## config.mk

```make
export PLATFORM = asap7
export DESIGN_NAME = am2956_bus_sequencer
export DESIGN_NICKNAME = d
export VERILOG_FILES = /design/src/rtl/am2956_bus_sequencer.sv
export SDC_FILE = /design/constraint.sdc
export NUM_CORES = 1
export LEC_CHECK = 0
export BUFFER_PORTS_ARGS = -buffer_cell BUFx3_ASAP7_75t_R
export CORE_MARGIN = 1.5
export CORE_UTILIZATION = 35
export CORNER = BC
export DETAILED_ROUTE_END_ITERATION = 10
export GPL_ROUTABILITY_DRIVEN = 0
export HOLD_SLACK_MARGIN = 10.0
export MAX_ROUTING_LAYER = M5
export SETUP_SLACK_MARGIN = 30.0
export SKIP_CTS_REPAIR_TIMING = 1
export SYNTH_ARGS = -nofsm -noshare
export SYNTH_HDL_FRONTEND = slang
export SYNTH_SLANG_ARGS = --single-unit
export TNS_END_PERCENT = 30
```

## constraint.sdc

```tcl
# times in ps, capacitances in fF
create_clock -name clk -period 450 [get_ports clk]
set_clock_uncertainty 15 [all_clocks]
set_input_delay 67.5 -clock clk [delete_from_list [all_inputs] [get_ports clk]]
set_output_delay 67.5 -clock clk [all_outputs]
set_load 0.5 [all_outputs]
```

## src/rtl/am2956_bus_sequencer.sv

```systemverilog
// Round-robin sequencer sharing one tristate bus among N am2956 latch banks.
// Each transfer is LATCH (capture), HOLD drive cycles, then a break-before-make turnaround.
module am2956_bus_sequencer #(
  parameter int unsigned N    = 4,
  parameter int unsigned HOLD = 2,
  parameter int unsigned OWNW = $clog2(N)
) (
  input  logic            clk,
  input  logic            rst,
  input  logic [N-1:0]    req,
  output logic [N-1:0]    gnt,
  output logic [N-1:0]    g,
  output logic [N-1:0]    oe_,
  output logic            busy,
  output logic [OWNW-1:0] owner
);

  localparam int unsigned CNTW = (HOLD > 1) ? $clog2(HOLD) : 1;

  typedef enum logic [1:0] {StIdle, StLatch, StDrive, StTurn} state_e;

  state_e          state_q, state_d;
  logic [OWNW-1:0] owner_q, owner_d;
  logic [OWNW-1:0] last_q,  last_d;
  logic [CNTW-1:0] cnt_q,   cnt_d;
  logic [N-1:0]    owner_oh;
  logic            any_req;

  // First requester strictly after 'from', wrapping, so the last owner has lowest priority.
  function automatic logic [OWNW-1:0] rr_pick(input logic [N-1:0] r, input logic [OWNW-1:0] from);
    logic [OWNW-1:0] win;
    logic [OWNW-1:0] sel;
    logic            found;
    int unsigned     idx;
    win   = from;
    found = 1'b0;
    for (int unsigned k = 1; k <= N; k++) begin
      idx = (32'(from) + k) % N;
      sel = OWNW'(idx);
      if (!found && r[sel]) begin
        win   = sel;
        found = 1'b1;
      end
    end
    return win;
  endfunction

  assign any_req  = |req;
  assign owner_oh = N'(1) << owner_q;

  always_ff @(posedge clk) begin
    if (rst) begin
      state_q <= StIdle;
      owner_q <= '0;
      last_q  <= OWNW'(N - 1);
      cnt_q   <= '0;
    end else begin
      state_q <= state_d;
      owner_q <= owner_d;
      last_q  <= last_d;
      cnt_q   <= cnt_d;
    end
  end

  always_comb begin
    state_d = state_q;
    owner_d = owner_q;
    last_d  = last_q;
    cnt_d   = cnt_q;
    unique case (state_q)
      StIdle: begin
        if (any_req) begin
          owner_d = rr_pick(req, last_q);
          state_d = StLatch;
        end
      end
      StLatch: begin
        cnt_d   = CNTW'(HOLD - 1);
        state_d = StDrive;
      end
      StDrive: begin
        // req is deliberately ignored here: a started transfer always runs its full length.
        if (cnt_q == '0) begin
          state_d = StTurn;
        end else begin
          cnt_d = cnt_q - 1'b1;
        end
      end
      StTurn: begin
        last_d = owner_q;
        if (any_req) begin
          owner_d = rr_pick(req, owner_q);
          state_d = StLatch;
        end else begin
          state_d = StIdle;
        end
      end
      default: state_d = StIdle;
    endcase
  end

  // Outputs depend on registered state only, so req never reaches the bus controls combinationally.
  always_comb begin
    g    = '0;
    oe_  = '1;
    busy = 1'b0;
    unique case (state_q)
      StIdle: ;
      StLatch: begin
        g    = owner_oh;
        busy = 1'b1;
      end
      StDrive: begin
        oe_  = ~owner_oh;
        busy = 1'b1;
      end
      StTurn: busy = 1'b1;
      default: ;
    endcase
  end

  assign gnt   = g;
  assign owner = owner_q;

endmodule

```

==> results of run 1 <==
## kinds of logic (layout without fill, tap and decap cells)
| family | Yosys count | after routing | synth area share (%) |
|---|---|---|---|
| buffers and inverters | 27 | 37 | 15.61 |
| AO/OA/AOI/OAI | 29 | 29 | 27.65 |
| AND/OR/NAND/NOR | 53 | 53 | 40.05 |
| flip-flops | 7 | 7 | 16.69 |
## through the flow
stage / area, µm² / cells / setup slack (ps) / total power (µW) / utilization [%]
floorplan: 12.23 / 116 / 235.3 / 89.89 / -
global placement: 13.98 / 164 / 220.4 / 98.97 / 41.90
detailed placement: 13.98 / 164 / 219.8 / 98.87 / 41.90
CTS: 14.27 / 168 / 195.9 / 119.5 / 42.77
global route: 14.27 / 168 / 188.5 / 123.9 / 42.77
finish: 14.27 / 168 / 195.6 / 119.0 / 42.77
## metal layers
metal  vias up  global-route usage (%)  share of wire, %  wire length [µm]
M6           0                       -                 0                 0
M7           -                       -                 0                 0
M2         551                   9.158                43               108
M4          20                  0.8325               4.0                10
M3          47                   7.677                48               119
M1         423                       -                 -                 -
M5           0                   1.818               4.4                11
## cell usage in the layout, fill, tap and decap left out
cell,instances
AND2x2,3
AND2x4,1
AND3x1,4
AND4x1,2
AO21x1,12
AO21x2,1
AO222x2,1
AO22x1,1
AOI211x1,2
AOI21x1,3
AOI221x1,2
AOI22x1,1
BUFx2,4
BUFx3,20
DFFHQNx1,7
INVx1,8
INVx2,4
INVx5,1
NAND2x1,12
NAND3x1,1
NOR2x1,4
OA211x2,3
OA21x2,2
OAI21x1,1
OR2x2,2
OR3x1,17
OR4x1,7
## sequential cells by signal, summed over array words and instances, names as in the netlist
register	count
cnt_q	1
owner	2
last_q	2
state_q	2
## critical path, stage by stage (launching register included)
cell and delay [ps]:
DFFHQNx1 52, INVx1 22, NAND2x1 23, OR3x1 24, INVx1 9, BUFx3 13
## synth_stat cells, types with 4 or more instances
| cell type | instances |
|---|---|
| BUFx3 | 6 |
| NOR2x1 | 4 |
| OR4x1 | 7 |
| DFFHQNx1 | 7 |
| INVx2 | 4 |
| AND3x1 | 4 |
| NAND2x1 | 12 |
| OR3x1 | 17 |
| INVx1 | 8 |
| BUFx2 | 6 |
| AO21x1 | 12 |
## final cells by class
class                   count  area (µm²)
fillers                   180       19.10
multi-input cells          82       8.281
flip-flops and latches      7       2.041
repair buffers             20       1.750
well taps                  42       1.225
inverters                  13      0.6853
clock buffers               4      0.2916
## final timing paths
| path | startpoint | endpoint | slack (ps) | cells past startpoint |
|---|---|---|---|---|
| max | state_q[0]$_SDFFE_PP0P_ | g[3] | 196 | 5 |
| min | cnt_q$_SDFFE_PP0P_ | cnt_q$_SDFFE_PP0P_ | 33 | 2 |
| max reg2reg | owner[1]$_SDFFE_PP0P_ | owner[0]$_SDFFE_PP0P_ | 228 | 6 |
| min reg2reg | cnt_q$_SDFFE_PP0P_ | cnt_q$_SDFFE_PP0P_ | 33 | 2 |
## where the power goes
| part | switching, µW | internal, µW | leakage (µW) | total (µW) |
|---|---|---|---|---|
| clock | 9.31 | 11.7 | 0.000174 | 21.0 |
| combinational | 27.4 | 28.9 | 0.00796 | 56.4 |
| sequential | 11.8 | 29.9 | 0.00106 | 41.6 |
| total | 48.5 | 70.5 | 0.00919 | 119 |
==> reports/metrics.yaml, run 1 <==
outcome:
  outcome: "finished, final reports clean"
global_routing:
  grt_util_all_layers_pct: 5.218
  grt_pass1_vias: 968
  grt_pass1_wl_um: 422
  grt_max_degree: 16
  grt-ovfl-total: 0
cells_and_area:
  area_growth_pct: 16.68
  n_antenna_cell: 0
  nets: 133
  drive_above_1_share_pct: 33.33
sta:
  drv_slew: 0
  finalSetupViolCount: 0
  max_freq_mhz: 3931
  hold_viol_final: 0
  worstMarginPinSlew_ps: 97.27
  setup_tns_ps: 0
  whs_ps: 32.72
  final.period_utilization_pct: 56.53
  final.min_clock_period_ps: 254.4
  slew_headroom_pct: 69.60
  rsz0062_at_grt: "no"
routing:
  detail_route.wl_per_cell_um: 1.488
  drc: 0
  antenna_left: 0
  wl_um: 250
  drt-pass1-iter-count: 3
  drtIter0Drc: 18
  vias: 1041
  post_drt_via_cell_ratio: 6.196
worst_setup_path:
  worstSetupPathType: "register to output port"
  critPathRequiredTime_ps: 368
  crit_path_start_kind: "register"
  cp_max_fo: 6
  critPathCaptureType: "output port"
  cp.arrival_ps: 172
synth:
  yosysSeqAreaShare_pct: 16.69
  avgSynthCellArea_um2: 0.1055
  synth_cell_type_count: 29
  synth_top_area_share_pct: 16.69
  synthArstFlopShare_pct: 0
  syn_nets: 122
  ys_ff_latch: 7
  synth_area_um2: 12.23
  synth_ff_type: "DFFHQNx1"
  yosys_warnings: 1
  yosys-top-cells-area: "DFFHQNx1 17%, OR3x1 12%, AO21x1 8.6%"
  synth_area_leader_cell: "DFFHQNx1"
  synthCells: 116
clocking:
  clk_pin_slew_ps: 12
  cts_max_level: 1
  clockRootBuffer: "BUFx2"
  clock_latency_ps: 28
  cts_tree: "done"
  clock-sinks: 7
  clock_path_buffers: 2
  cts_inserted_buffers: 3
placed_design:
  dp_hpwl_um: 197
  io_buffer_count: 20
pwr:
  irDropWorstVdd_v: 0.003397
  pwr_density_cell_nw_per_um2: 8339
  p_leak_uw: 0.009194
die:
  ios: 21
  rows: 21
  dieWidth_um: 8.911
  start_util_pct: 36.65
  die_h_um: 8.911
  core_um2: 33.37
  die_area_um2: 79.41
job:
  max_cap_violations: 0
worst_hold_path:
  holdCritPathClass: "register to register"
(Power assumes the default switching activity.)
==> run 2, diff against run 1 <==
==> constraint.sdc (replaced) <==
# times in ps, capacitances in fF
create_clock -name clk -period 250 [get_ports clk]
set_clock_uncertainty 15 [all_clocks]
set_input_delay 37.5 -clock clk [delete_from_list [all_inputs] [get_ports clk]]
set_output_delay 37.5 -clock clk [all_outputs]
set_load 0.5 [all_outputs]
==> reports/metrics.yaml, run 2 (same netlist as run 1, synthesis figures left out) <==
outcome:
  outcome: "finished, final reports clean"
die:
  dieWidth_um: 8.911
  start_util_pct: 36.65
  core_um2: 33.37
  rows: 21
  die_h_um: 8.911
  ios: 21
  die_area_um2: 79.41
job:
  max_cap_violations: 0
sta:
  final.period_utilization_pct: 86.08
  slew_headroom_pct: 75.37
  finalSetupViolCount: 0
  hold_viol_final: 0
  setup_tns_ps: 0
  rsz0062_at_grt: "yes"
  worstMarginPinSlew_ps: 78.82
  max_freq_mhz: 4647
  whs_ps: 17.69
  worst_slack_ps: 34.79
  drv_slew: 0
  final.min_clock_period_ps: 215.2
global_routing:
  grt_util_all_layers_pct: 5.821
  grt_pass1_wl_um: 469
  grt_max_degree: 14
  grt-ovfl-total: 0
  grt_pass1_vias: 1052
worst_setup_path:
  worstSetupPathType: "register to output port"
  rr_endpoint: "owner[0]$_SDFFE_PP0P_"
  crit_path_start_kind: "register"
  reg2regPathDepth: 5
  ff2ff_setup_slack_ps: 45
  cp.arrival_ps: 163
  critPathRequiredTime_ps: 198
  critPathCaptureType: "output port"
  crit_path_start: "state_q[1]$_SDFFE_PP0P_"
  cp_max_fo: 8
  reg2reg_from: "owner[0]$_SDFFE_PP0P_"
worst_hold_path:
  hp-start: "rst"
  holdCritPathClass: "primary input to register"
  holdPathStages: 3
  min_to: "cnt_q$_SDFFE_PP0P_"
placed_design:
  dp_hpwl_um: 215.8
  post-place-cells: 166
  io_buffer_count: 20
  dpl_worst_slack_ps: 41.13
pwr:
  p_int_uw: 130.6
  p_comb_share_pct: 50.3
  irDropWorstVdd_v: 0.006113
  finalPower_uw: 219.4
  seq_power_share_pct: 33.0
  pwr_density_cell_nw_per_um2: 15000
  clockPowerShare_pct: 16.7
  switchingPower_uw: 88.78
  p_leak_uw: 0.009635
  switching_share_pct: 40.47
cells_and_area:
  n_antenna_cell: 0
  drive_above_1_share_pct: 37.98
  finalNonFillerCells: 171
  layout_commonest_cell: "BUFx3"
  layout_common_cells: "22 x BUFx3, 17 x OR3x1, 12 x AO21x1"
  n_fill_cell: 188
  nets: 136
  area_growth_pct: 19.54
routing:
  detail_route.wl_per_cell_um: 1.591
  post_drt_via_cell_ratio: 6.281
  drtIter0Drc: 10
  antenna_left: 0
  drc: 0
  vias: 1074
  wl_um: 272
  drt-pass1-iter-count: 2
clocking:
  clock-sinks: 7
  clock_path_buffers: 2
  cts_inserted_buffers: 3
  cts_max_level: 1
  clk_pin_slew_ps: 11
  clock_latency_ps: 27
  cts_tree: "done"
  clockRootBuffer: "BUFx2"
[run 2: power groups by stage]
stage,combinational [µW],sequential [µW],clock [µW]
6_report,110,72.4,36.7
5_1_grt,116,73.7,39.3
4_1_cts,109,71.2,37.3
3_5_place_dp,109,72.2,0
3_3_place_gp,109,72.0,0
2_1_floorplan,100,61.6,0
[run 2: final cells by class]
cell class / instances / area [µm²] / area share (%)
Sequential cell: 7 / 2.070 / 14.16
Tap cell: 42 / 1.225 / 8.375
Inverter: 13 / 0.6998 / 4.786
Multi-Input combinational cell: 82 / 8.340 / 57.03
Clock buffer: 4 / 0.2916 / 1.994
Timing Repair Buffer: 23 / 1.997 / 13.66
[run 2: metal layers]
metal / track usage (%) / wire length (µm) / up-vias
M7: - / 0 / -
M6: - / 0 / 0
M3: 8.910 / 132 / 45
M1: - / - / 429
M5: 2.193 / 15 / 0
M2: 9.904 / 113 / 581
M4: 0.6764 / 11 / 19
[run 2: how the worst max path moves through the flow]
stage                                        to  slack (ps)  cells past startpoint
after floorplan           owner[1]$_SDFFE_PP0P_          54                      7
after global placement    owner[1]$_SDFFE_PP0P_          42                      7
after detailed placement  owner[1]$_SDFFE_PP0P_          41                      7
after CTS                                gnt[3]          25                      5
after global routing                     oe_[1]          30                      4
final                                    oe_[1]          35                      4
[run 2: critical path, stage by stage (launching register included)]
cell and delay (ps):
DFFHQNx1 58, INVx1 19, NAND2x1 19, OR3x1 24, BUFx3 13
[run 2: stage by stage]
step / util (%) / area [µm²]
CTS: 43.29 / 14.45
detailed placement: 42.42 / 14.16
global route: 43.82 / 14.62
global placement: 42.42 / 14.16
finish: 43.82 / 14.62
floorplan: - / 12.23
